## src/rtl/instr_fetch_unit.sv

```systemverilog
// instr_fetch_unit: fetches instructions over a req/ack memory port into a one-entry decode register with PC stall, HLT stop and redirect flush
module instr_fetch_unit #(
  parameter int ADDR_W = 16,
  parameter int INSTR_W = 16,
  parameter logic [3:0] HLT_OP = 4'hF
) (
  input  logic               clk,
  input  logic               rst,
  input  logic [ADDR_W-1:0]  pc_addr,
  output logic               pc_stall,
  input  logic               redirect,
  output logic               mem_req,
  output logic [ADDR_W-1:0]  mem_addr,
  input  logic               mem_ack,
  input  logic [INSTR_W-1:0] mem_rdata,
  output logic               inst_valid,
  output logic [INSTR_W-1:0] inst,
  output logic [ADDR_W-1:0]  inst_pc,
  input  logic               dec_ready,
  output logic               halt_seen
);
  typedef enum logic [1:0] {IDLE, REQ, HOLD, HALTED} state_t;
  state_t state, stateNext;
  logic [ADDR_W-1:0] reqAddr, holdPc, instPc, loadPc;
  logic [INSTR_W-1:0] holdInst, instR, loadInst;
  logic drop, dropNext, validR, load, toHold, isHlt;
  assign mem_req = state == REQ;
  assign mem_addr = reqAddr;
  assign inst_valid = validR;
  assign inst = instR;
  assign inst_pc = instPc;
  assign halt_seen = state == HALTED;
  always_comb begin
    stateNext = state;
    dropNext = drop;
    load = 1'b0;
    toHold = 1'b0;
    loadInst = state == HOLD ? holdInst : mem_rdata;
    loadPc = state == HOLD ? holdPc : reqAddr;
    case (state)
      IDLE: stateNext = redirect ? IDLE : REQ;
      REQ: begin
        if (mem_ack) begin
          dropNext = 1'b0;
          stateNext = IDLE;
          if (!redirect && !drop) begin
            load = !validR || dec_ready;
            toHold = !load;
            stateNext = load ? IDLE : HOLD;
          end
        end else if (redirect) begin
          dropNext = 1'b1;
        end
      end
      HOLD: begin
        load = !redirect && dec_ready;
        stateNext = (redirect || dec_ready) ? IDLE : HOLD;
      end
      default: stateNext = HALTED;
    endcase
    isHlt = loadInst[INSTR_W-1 -: 4] == HLT_OP;
    if (load && isHlt) stateNext = HALTED;
    // an HLT transfer keeps the PC parked on the HLT itself
    pc_stall = !((load && !isHlt) || (redirect && state != HALTED));
  end
  always_ff @(posedge clk) begin
    if (rst) begin
      state <= IDLE;
      reqAddr <= '0;
      drop <= 1'b0;
      holdInst <= '0;
      holdPc <= '0;
      instR <= '0;
      instPc <= '0;
      validR <= 1'b0;
    end else begin
      state <= stateNext;
      drop <= dropNext;
      if (state == IDLE) reqAddr <= pc_addr;
      if (toHold) begin
        holdInst <= mem_rdata;
        holdPc <= reqAddr;
      end
      if (load) begin
        instR <= loadInst;
        instPc <= loadPc;
      end
      validR <= redirect ? 1'b0 : load ? 1'b1 : (validR && dec_ready) ? 1'b0 : validR;
    end
  end
endmodule

```

## config.mk

```make
export PLATFORM = asap7
export DESIGN_NAME = instr_fetch_unit
export DESIGN_NICKNAME = d
export VERILOG_FILES = /design/src/rtl/instr_fetch_unit.sv
export SDC_FILE = /design/constraint.sdc
export NUM_CORES = 1
export LEC_CHECK = 0
export BUFFER_PORTS_ARGS = -buffer_cell BUFx2_ASAP7_75t_R
export CORE_ASPECT_RATIO = 0.6
export CORE_MARGIN = 2
export CORE_UTILIZATION = 50
export CORNER = BC
export DETAILED_ROUTE_END_ITERATION = 12
export PLACE_DENSITY = 0.75
export SYNTH_ARGS = -nofsm -noshare
export SYNTH_HDL_FRONTEND = slang
export SYNTH_SLANG_ARGS = --single-unit
```

## constraint.sdc

```tcl
# times in ps, capacitances in fF
create_clock -name clk -period 480 [get_ports clk]
set_clock_uncertainty 10 [all_clocks]
set_input_delay 24 -clock clk [delete_from_list [all_inputs] [get_ports clk]]
set_output_delay 24 -clock clk [all_outputs]
set_load 0.5 [all_outputs]
```

Word-level counts from Yosys, hierarchy flattened
Cells that the tools add are included.
{"block": "totals", "ff_bits": 84, "latchBits": 0, "ram_bits": 0, "mem_bits_ro": 0, "in_bits": 37, "output_inout_bits": 52, "wordCells": 53, "memories": 0}
{"block": "classes", "add_sub_neg": 0, "n_mul": 0, "div": 0, "magnitude_cmp": 0, "n_eq_ne": 6, "shifts": 0, "muxes": 19, "n_bitwise": 0, "reduce_logical": 20}
{"operator": "$mux 16", "n": 2}
{"operator": "$mux 1", "n": 10}
{"operator": "$mux 2", "n": 5}
{"operator": "$logic_and 1x1->1", "n": 6}
{"operator": "$logic_not 1->1", "n": 6}
{"operator": "$pmux 2 s3", "n": 1}
{"operator": "$eq 2x2->1 const B", "n": 2}
{"operator": "$eq 4x4->1 const B", "n": 1}
{"operator": "$reduce_bool 2->1", "n": 2}
{"operator": "$logic_or 1x1->1", "n": 3}
{"operator": "$ne 3x1->1 const B", "n": 1}
{"operator": "$eq 2x1->1 const B", "n": 1}
{"operator": "$logic_not 2->1", "n": 1}
{"operator": "$ne 2x2->1 const B", "n": 1}
{"operator": "$pmux 1 s2", "n": 1}
{"operator": "$reduce_and 2->1", "n": 1}
{"operator": "$reduce_or 2->1", "n": 1}

Longest topological paths before layout
Gate-level depths: netlist of the first run.
{"block": "logic_depth", "word_depth": 8, "mapped_depth": 7}

Worst setup path before layout of the first run
No wires, ideal clock.
{"block": "synth_path", "path_type": "register to register", "start": "register state[1]", "end": "register instR[15] (netlist: inst[15])", "setup_time_ps": 15.1, "arrival_time_ps": 174.8, "t_required_ps": 454.9, "setup_slack_ps": 280.2, "stages_incl_launch_ff": 8, "path_buffers": 2, "period_less_slack_ps": 199.8, "cell_sequence": "DFFHQNx1 -> INVx1 -> AND2x2 -> BUFx3 -> BUFx2 -> NAND2x1 -> OA211x2 -> OA21x2"}
{"block": "synth_between", "elab_chain_cells": 2, "elab_cells_between_ends": 4, "cone_classes": "eq/ne (2); mux (2)"}
{"item": "start: declaration", "line_no": "23", "rtl": "state_t state, stateNext;"}
{"item": "start signal: assignment", "line_no": "77", "rtl": "state <= stateNext;"}
{"item": "$eq 2x2->1 or $eq 2x1->1 (tied branches)", "line_no": "38, 40"}
{"item": "$pmux 1 s2 or $mux 16 (tied branches)", "line_no": "40, 38"}
{"item": "end signal: assignment", "line_no": "85", "rtl": "instR <= loadInst;"}
{"item": "end: declaration", "line_no": "25", "rtl": "logic [INSTR_W-1:0] holdInst, instR, loadInst;"}
Several ways; a longest one is shown, not always the timed one.
A chain may end at the register's enable or synchronous reset.

Final worst setup path of the first run
{"block": "layout_path", "start": "register state[1]", "end": "output pc_stall"}
{"block": "layout_between", "elab_chain_cells": 7, "elab_cells_between_ends": 11, "cone_classes": "eq/ne (4); mux (2); reduce/logical (5)"}
{"item": "$eq 2x2->1", "line_no": "38, 40"}
{"item": "$mux 16", "line_no": "38", "rtl": "loadInst = state == HOLD ? holdInst : mem_rdata;"}
{"item": "$eq 4x4->1", "line_no": "61", "rtl": "isHlt = loadInst[INSTR_W-1 -: 4] == HLT_OP;"}
{"item": "$logic_not 1->1", "line_no": "64", "rtl": "pc_stall = !((load && !isHlt) || (redirect && state != HALTED));"}
{"item": "$logic_and 1x1->1", "line_no": "64"}
{"item": "$logic_or 1x1->1 *", "line_no": "64"}
{"item": "$logic_not 1->1 *", "line_no": "64"}
{"item": "end: declaration", "line_no": "10", "rtl": "output logic pc_stall,"}
Mark *: on every way between the ends. The rest lies on a longest branch, timed or not.

==> results of run 1 <==
synthesized netlist by cell type:
library cell | n | area, um^2
NAND2x1 | 85 | 7.44
DFFHQNx1 | 84 | 24.5
OA211x2 | 80 | 9.33
INVx1 | 57 | 2.49
AND2x2 | 33 | 2.89
OA21x2 | 33 | 3.37
BUFx2 | 23 | 1.68
BUFx6f | 6 | 0.875
BUFx3 | 3 | 0.262
OR3x1 | 3 | 0.262
OR5x1 | 3 | 0.350
AO21x1 | 2 | 0.175
AOI221x1 | 2 | 0.408
OR2x2 | 2 | 0.175
AND3x1 | 1 | 0.0875
AND4x1 | 1 | 0.102
AO221x1 | 1 | 0.146
AO221x2 | 1 | 0.160
AO32x1 | 1 | 0.117
AOI211x1 | 1 | 0.175
AOI21x1 | 1 | 0.117
BUFx4f | 1 | 0.117
NOR2x1 | 1 | 0.0875
routing by layer:
metal | part of all wire (%) | wire length (um) | vias to the layer above
M2 | 44 | 500 | 2194
M7 | 0 | 0 | -
M5 | 3.2 | 37 | 0
M4 | 12 | 137 | 51
M6 | 0 | 0 | 0
M1 | - | - | 1694
M3 | 41 | 471 | 259
logic make-up (layout without fill, tap and decap cells):
group                  after synthesis  in the layout
and+or+nand+nor                    129            129
DFF                                 84             84
buffers and inverters               90            234
AOI/OAI and AO/OA                  122            122
cell type report:
class	count	area, um^2	area share (%)
inverter	57	2.49	3.68
timing repair buffer	161	11.8	17.3
multi-input combinational	251	25.4	37.4
clock inverter	2	0.146	0.215
tap	58	1.69	2.49
sequential	84	24.5	36.1
clock buffer	14	1.85	2.73
power by group through the flow:
stage	Sequential, mW	Clock (mW)	Combinational, mW
floorplan	0.283	0	0.0279
global placement	0.284	0	0.0435
detailed placement	0.284	0	0.0436
CTS	0.274	0.192	0.0565
global route	0.274	0.198	0.0596
finish	0.274	0.190	0.0562
sequential cells by signal (all words and copies together), names as in the netlist:
name,cells
drop,1
state,2
holdPc,16
holdInst,16
inst_valid,1
inst,16
mem_addr,16
inst_pc,16
worst max path at each step:
stage | from | to | slack [ps] | depth (start not counted)
after global routing | state[1] | pc_stall | 126 | 6
final | state[1] | pc_stall | 140 | 6
after floorplan | state[1] | inst[15] | 280 | 7
after detailed placement | state[1] | inst[3] | 184 | 5
after CTS | state[1] | pc_stall | 142 | 6
after global placement | state[1] | inst[2] | 186 | 5
worst register-to-register path, stage delays in order, from the launching register on:
cell      delay (ps)
DFFHQNx1          53
INVx1             19
NAND2x1           22
AOI221x1          98
OA211x2           79
OA21x2            19
per-stage QoR:
step	utilization (%)	instances	area, um^2
floorplan	-	425	55.3
global placement	57.3	539	60.6
detailed placement	57.3	539	60.6
CTS	64.2	627	67.8
global route	64.2	627	67.8
finish	64.2	627	67.8
what timing repair did:
item / 4_1_cts / 5_1_grt
endpoints found under the hold margin: 36 / 0
gates resized for setup: 0 / 0
setup buffers: 0 / 0
hold buffers: 72 / 0
==> qor.yml, run 1 <==
cellLeakagePower_nw: 46.2
cts_tree: "built"
grt_overflow: 0
most-common-layout-cells: "BUFx2 (162), NAND2x1 (85), DFFHQNx1 (84)"
p_seq_share_pct: 52.7
vdd_drop_max_v: 0.00227
cts-htree-levels: 3
drcViolationCount: 0
syn-instance-count: 425
layout-drive-gt1-share_pct: 57.5
p_int_mw: 0.400
vias: 4198
cp.required_ps: 446
drv_slew: 0
final_antenna_net_count: 0
hold_class: "in -> reg"
dieHeight_um: 12.1
whs_ps: 1.98
min_to: "state[1]"
chipWidth_um: 17.6
synth_comb_area_leader: "compound AO/OA/AOI/OAI gates"
portBuffers: 88
cts.sink_count: 84
setup_viol_count_final: 0
start_util_pct: 52.3
via_per_inst: 6.70
place_hpwl_um: 768
r2r_cells: 5
synthSimpleGateAreaFrac_pct: 20.6
reg2reg_to: "inst[8]"
clkLatencyLatePin_ps: 48
nNetsFinal: 601
drtIter0Drc: 104
path_common_cell: "INVx1"
cp.arrival_ps: 306
grt_usage_pct: 6.45
synth_fa_ha_area_share_pct: 0
worst_pin_slew_ps: 227
maxCapViolCount: 0
gr-usage-m3_pct: 11.2
grt_pass1_vias: 3790
rsz0062_at_grt: "false"
reg2reg_slack_ps: 179
critPathTopFamily: "compound AO/OA/AOI/OAI gates"
insertedDiodeCount: 0
period_share_pct: 70.8
fp-row-count: 29
final_common_cell: "BUFx2"
comb_power_share_pct: 10.8
grt_first_pass_wirelength_mm: 1.83
numCtsBuffers: 9
clk_path_buf_depth: 2
use_m4_pct: 3.65
synth.distinct_cells: 23
synth_compound_area_share_pct: 25.3
max_freq_ghz: 2.94
dp_slack_ps: 184
synth-xor-area-share_pct: 0
area_growth_pct: 22.6
endpoint_kind: "output port"
cp_slowest_cell: "AOI221x1"
fillCellCount: 566
drtPass1Iterations: 3
clkPwrFrac_pct: 36.5
synth_seq_cells: 84
pin_count: 89
power.density_nw_per_um2: 7670
critical_path_buf_inv_count: 3
yosysWarnings: 1
syn_avg_cell_area_um2: 0.130
swShare_pct: 23.1
path_class: "reg -> out"
syn-num-nets: 462
cp-start-kind: "register"
top_usage_layer: "M2"
reg2reg_from: "state[1]"
core_um2: 106
synth-seq-area-share_pct: 44.3
finalCriticalPeriod_ps: 340
post_drt_wl_per_cell_um: 1.83
wirelength_mm: 1.15
worst_slack_ps: 140
grtUsagem2_pct: 15.2
switchingPower_mw: 0.120
hp-start: "rst"
clk_pin_slew_ps: 19
hold-path-cell-count: 4
hold_viol_final: 0
die_area_um2: 213
worst_path_largest_cell_delay_ps: 97
fin_tns_setup_ps: 0
slew_headroom_pct: 29.1
mappedNetlistArea_um2: 55.3
cp_cell_sequence: "INVx1 -> NAND2x1 -> AOI221x1 -> AO32x1 -> INVx1 -> BUFx2"
status: "finished clean"
gp_congestion: 0.551
power_mw: 0.520
cp_max_fo: 33
grt_max_degree: 65
cts_root_buffer: "BUFx4"
Power figures use the tool's default switching activity.
==> run 2, diff against run 1 <==
PLACE_DENSITY = 0.78   (was 0.75)
clock period = 308 ps   (was 480 ps; I/O delays follow)
==> run 2 against run 1 <==
Compared with the run above:
- global-route usage grew 0.70 points
- die area is the same
- highest routed layer unchanged
- critical path depth grew 1
- setup slack lost 95 ps
- sequential power grew 55%
- routed wire length grew 8.6%
- power grew 50%
- utilization grew 2.7 points
==> qor.yml, run 2 (synthesized netlist as in run 1, its figures left out) <==
start_util_pct: 52.3  # unchanged
power.density_nw_per_um2: 11000  # was 7670 nW/um^2
grt_max_degree: 81  # was 65
setup_viol_count_final: 0  # unchanged
cp_max_fo: 16  # was 33
period_share_pct: 85.2
cp_cell_sequence: "INVx1 -> NAND2x1 -> AOI221x1 -> BUFx3 -> AO32x1 -> INVx1 -> BUFx2"  # was INVx1 -> NAND2x1 -> AOI221x1 -> AO32x1 -> INVx1 -> BUFx2
die_area_um2: 213  # unchanged
cp.arrival_ps: 237  # was 306 ps
max_freq_ghz: 3.81
cts-htree-levels: 3  # unchanged
final_antenna_net_count: 0  # unchanged
portBuffers: 88  # unchanged
worst_pin_slew_ps: 159  # was 227 ps
maxCapViolCount: 0  # unchanged
hold-path-cell-count: 4  # unchanged
cts_tree: "built"  # unchanged
drv_slew: 0  # unchanged
cellLeakagePower_nw: 48.5  # was 46.2 nW
numCtsBuffers: 9  # unchanged
endpoint_kind: "output port"  # unchanged
whs_ps: 1.77  # was 1.98 ps
slew_headroom_pct: 50.2  # was 29.1%
pin_count: 89  # unchanged
place_hpwl_um: 804  # was 768 um
status: "finished clean"  # unchanged
rsz0062_at_grt: "false"  # unchanged
hp-start: "mem_rdata[3]"  # was rst
cp.required_ps: 283  # was 446 ps
grt_overflow: 0  # unchanged
most-common-layout-cells: "BUFx2 (192), NAND2x1 (85), DFFHQNx1 (84)"  # was BUFx2 (162), NAND2x1 (85), DFFHQNx1 (84)
post_drt_wl_per_cell_um: 1.87  # was 1.83 um
grt_usage_pct: 7.15  # was 6.45%
drtPass1Iterations: 4  # was 3
nNetsFinal: 640  # was 601
path_class: "reg -> out"  # unchanged
worst_path_largest_cell_delay_ps: 54  # was 97 ps
clkLatencyLatePin_ps: 50  # was 48 ps
r2r_cells: 6  # was 5
placed_cells: 546  # was 539
path_common_cell: "INVx1"  # unchanged
core_um2: 106  # unchanged
reg2reg_slack_ps: 62  # was 179 ps
dieHeight_um: 12.1  # unchanged
final_common_cell: "BUFx2"  # unchanged
drtIter0Drc: 124  # was 104
fillCellCount: 572  # was 566
layout-drive-gt1-share_pct: 60.2  # was 57.5%
hold_class: "in -> reg"  # unchanged
wirelength_mm: 1.25  # was 1.15 mm
fp-row-count: 29  # unchanged
finalCriticalPeriod_ps: 262
min_to: "holdInst[3]"  # was state[1]
cp-start-kind: "register"  # unchanged
reg2reg_from: "state[0]"  # was state[1]
insertedDiodeCount: 0  # unchanged
clk_pin_slew_ps: 23  # was 19 ps
vdd_drop_max_v: 0.00374  # was 0.00227 V
clk_path_buf_depth: 2  # unchanged
cts.sink_count: 84  # unchanged
post-cts-setup-buffers: 0  # unchanged
via_per_inst: 6.55  # was 6.70
reg2reg_to: "holdInst[11]"  # was inst[8]
area_growth_pct: 27.8  # was 22.6%
gp_congestion: 0.554  # was 0.551
hold_viol_final: 0  # unchanged
cp_slowest_cell: "DFFHQNx1"  # was AOI221x1
chipWidth_um: 17.6  # unchanged
vias: 4363  # was 4198
cts_root_buffer: "BUFx4"  # unchanged
grt_first_pass_wirelength_mm: 2.01  # was 1.83 mm
grt_pass1_vias: 4059  # was 3790
fin_tns_setup_ps: 0  # unchanged
final_cells: 666  # was 627
drcViolationCount: 0  # unchanged
==> run 2: cell count changes in the layout (fill, tap and decap cells not counted), sizes merged <==
cell,delta
CKINVDC,+1
INV,+4
BUF,+34
==> run 2: worst max-delay path, delay by kind of cell (launching register included) <==
kind | cells | cell delay [ps]
flip-flops | 1 | 54
AO/OA/AOI/OAI | 2 | 45
AND/OR/NAND/NOR | 1 | 23
buffers and inverters | 4 | 63
==> run 2: worst max-delay path by stage <==
stage	startpoint	end	depth (start not counted)
3_3_place_gp	state[0]	holdPc[3]	5
3_5_place_dp	state[0]	holdInst[3]	5
6_report	state[1]	pc_stall	7
5_1_grt	state[1]	pc_stall	7
4_1_cts	state[1]	pc_stall	7
2_1_floorplan	state[1]	inst[15]	7
==> run 2: timing repair <==
| item | 4_1_cts | 5_1_grt |
|---|---|---|
| hold buffers | 101 | 3 |
| hold endpoints to repair | 52 | 3 |
| resized for setup | 0 | 0 |
| setup endpoints to repair | 0 | 0 |
==> run 2: metrics by stage <==
step                power [mW]  utilization (%)  cell area, um^2  setup slack, ps
CTS                      0.781             66.7             70.5             45.5
global placement         0.510             57.9             61.3             82.5
finish                   0.781             66.9             70.7             45.6
global route             0.801             66.9             70.7             32.6
detailed placement       0.510             57.9             61.3             79.2
floorplan                0.485                -             55.3              108
==> run 2: layout make-up <==
| type | count | area [um^2] | share of cell area [%] |
|---|---|---|---|
| Clock inverter | 7 | 0.933 | 1.32 |
| Tap cell | 58 | 1.69 | 2.39 |
| Clock buffer | 9 | 0.919 | 1.30 |
| Multi-Input combinational cell | 251 | 25.4 | 35.9 |
| Timing Repair Buffer | 200 | 14.8 | 20.9 |
| Sequential cell | 84 | 24.5 | 34.7 |
| Inverter | 57 | 2.49 | 3.53 |
==> run 2: report_power, final <==
| group | internal, mW | leakage [nW] | switching (mW) |
|---|---|---|---|
| Combinational | 0.0550 | 33.4 | 0.0416 |
| Sequential | 0.420 | 13.8 | 0.00689 |
| Clock | 0.0894 | 1.27 | 0.168 |
==> run 2: metal layers <==
| metal | up-vias | routed length [um] | global-route usage, % | part of all wire [%] |
|---|---|---|---|---|
| M7 | - | 0 | 0 | 0 |
| M3 | 243 | 548 | 12.9 | 44 |
| M6 | 0 | 0 | 0 | 0 |
| M2 | 2298 | 505 | 16.6 | 41 |
| M4 | 50 | 152 | 3.69 | 12 |
| M1 | 1772 | - | - | - |
| M5 | 0 | 40 | 1.94 | 3.2 |
==> run 3, diff against run 2 <==
CELL_PAD_IN_SITES_DETAIL_PLACEMENT = 0   (was unset)
CELL_PAD_IN_SITES_GLOBAL_PLACEMENT = 1   (was unset)
CORE_UTILIZATION = 39   (was 50)
PLACE_DENSITY = unset   (was 0.78)
PLACE_DENSITY_LB_ADDON = 0.1   (was unset)
==> run 3 against run 2 <==
Compared with the run above:
- fmax fell by 8.8%
- global-route usage fell by 1.2 points
- first-iteration DRC count fell by 53%
- largest power group unchanged
==> qor.yml, run 3 (synthesized netlist as in run 1, its figures left out) <==
grt_usage_pct: 5.97  # was 7.15%
final_antenna_net_count: 0  # unchanged
start_util_pct: 40.6  # was 52.3%
fin_area_um2: 70.7  # about the same
p_int_mw: 0.642  # was 0.564 mW
drcViolationCount: 0  # unchanged
setup_viol_count_final: 0  # unchanged
chipWidth_um: 19.4  # was 17.6 um
rsz0062_at_grt: "false"  # unchanged
layout-drive-gt1-share_pct: 59.7  # was 60.2%
cellLeakagePower_nw: 48.6  # was 48.5 nW
cp_cell_sequence: "INVx1 -> NAND2x1 -> AOI221x1 -> BUFx3 -> AO32x1 -> INVx1 -> BUFx2"  # unchanged
cp_slowest_cell: "DFFHQNx1"  # unchanged
critPathTopFamily: "buffers and inverters"  # unchanged
critical_path_buf_inv_count: 4  # unchanged
via_per_inst: 6.38  # was 6.55
cp-start-kind: "register"  # unchanged
hold_class: "in -> reg"  # unchanged
grt_overflow: 0  # unchanged
power.density_nw_per_um2: 11800  # was 11000 nW/um^2
drtPass1Iterations: 3  # was 4
numCtsBuffers: 9  # unchanged
grt_max_degree: 81  # unchanged
swShare_pct: 23.1  # was 27.8%
drtIter0Drc: 58  # was 124
pin_count: 89  # unchanged
grt_first_pass_wirelength_mm: 1.99  # was 2.01 mm
worst_pin_slew_ps: 135  # was 159 ps
post-cts-setup-buffers: 0  # unchanged
maxCapViolCount: 0  # unchanged
fin_tns_setup_ps: 0  # unchanged
insertedDiodeCount: 0  # unchanged
path_common_cell: "INVx1"  # unchanged
switchingPower_mw: 0.193  # was 0.217 mW
period_share_pct: 93.5  # was 85.2%
gp_congestion: 0.535  # was 0.554
wl_m2_um: 578  # was 505 um
path_class: "reg -> out"  # unchanged
final_common_cell: "BUFx2"  # unchanged
die_area_um2: 256  # was 213 um^2
grt_pass1_vias: 3952  # was 4059
hold_viol_final: 0  # unchanged
fp-row-count: 33  # was 29
wirelength_mm: 1.26  # was 1.25 mm
cp_max_fo: 27  # was 16
cts_root_buffer: "BUFx4"  # unchanged
worst_path_largest_cell_delay_ps: 53  # was 54 ps
endpoint_kind: "output port"  # unchanged
p_seq_share_pct: 51.1  # was 54.6%
place_hpwl_um: 826  # was 804 um
max_freq_ghz: 3.47  # was 3.81 GHz
clk_pin_slew_ps: 21  # was 23 ps
cp.required_ps: 283  # about the same
area_growth_pct: 27.9  # was 27.8%
clk_path_buf_depth: 2  # unchanged
cts_tree: "built"  # unchanged
vdd_drop_max_v: 0.00351  # was 0.00374 V
route.m3.wl_um: 530  # was 548 um
clkPwrFrac_pct: 37.5  # was 33.0%
finalCriticalPeriod_ps: 288  # was 262 ps
wl_m4_um: 110  # was 152 um
cts.sink_count: 84  # unchanged
status: "finished clean"  # unchanged
most-common-layout-cells: "BUFx2 (188), NAND2x1 (85), DFFHQNx1 (84)"  # was BUFx2 (192), NAND2x1 (85), DFFHQNx1 (84)
portBuffers: 88  # unchanged
core_um2: 136  # was 106 um^2
cts-htree-levels: 3  # unchanged
cp.arrival_ps: 262  # was 237 ps
post_drt_wl_per_cell_um: 1.89  # was 1.87 um
placed_area_um2: 61.5  # was 61.3 um^2
nNetsFinal: 634  # was 640
dieHeight_um: 13.2  # was 12.1 um
slew_headroom_pct: 57.7  # was 50.2%
comb_power_share_pct: 11.4  # was 12.4%
drv_slew: 0  # unchanged
vias: 4254  # was 4363
clkLatencyLatePin_ps: 49  # was 50 ps
run 3: what timing repair did:
| item | in CTS | in global routing |
|---|---|---|
| gates resized for setup | 0 | 0 |
| endpoints found under the hold margin | 52 | 1 |
| hold buffers | 97 | 1 |
run 3: routing by layer:
| metal | global-route usage, % | up-vias | part of all wire [%] |
|---|---|---|---|
| M7 | 0 | - | 0 |
| M6 | 0 | 0 | 0 |
| M5 | 1.50 | 0 | 3.3 |
| M4 | 2.81 | 51 | 8.7 |
| M3 | 10.1 | 201 | 42 |
| M2 | 15.0 | 2243 | 46 |
| M1 | - | 1759 | - |
run 3: worst paths after layout:
path                start     endpoint  slack [ps]  cells after the start
max              state[1]     pc_stall          20                      7
min reg2reg          drop         drop          38                      2
min          mem_rdata[9]  holdInst[9]           2                      4
max reg2reg      state[0]  holdInst[2]          67                      6
run 3: power groups by stage:
stage	logic [mW]	registers (mW)	clock network, mW
6_report	0.0955	0.427	0.313
5_1_grt	0.102	0.427	0.328
2_1_floorplan	0.0434	0.441	0
3_3_place_gp	0.0685	0.443	0
3_5_place_dp	0.0684	0.443	0
4_1_cts	0.0957	0.427	0.318
run 3: layout make-up:
cell class,count,area (um^2)
Clock buffer,13,1.94
Clock inverter,2,0.146
Fill cell,789,65.4
Inverter,57,2.49
Multi-Input combinational cell,251,25.4
Sequential cell,84,24.5
Tap cell,66,1.92
Timing Repair Buffer,194,14.3
run 3: per-stage QoR:
| stage | utilization [%] | hold WS (ps) | cells | total power [mW] | setup slack (ps) |
|---|---|---|---|---|---|
| floorplan | - | 0.134 | 425 | 0.485 | 108 |
| finish | 51.9 | 1.98 | 667 | 0.835 | 20.2 |
| CTS | 51.9 | 0.234 | 666 | 0.841 | 20.2 |
| global placement | 45.2 | 18.6 | 554 | 0.511 | 77.5 |
| global route | 51.9 | 0.561 | 667 | 0.857 | 7.58 |
| detailed placement | 45.2 | 19.0 | 554 | 0.511 | 74.1 |
run 3: worst reg2reg max path: stages (launching register included):
cell and delay [ps]:
DFFHQNx1 59, OR3x1 33, OR3x2 27, BUFx6f 23, NAND2x1 46, OA211x2 22, BUFx2 14
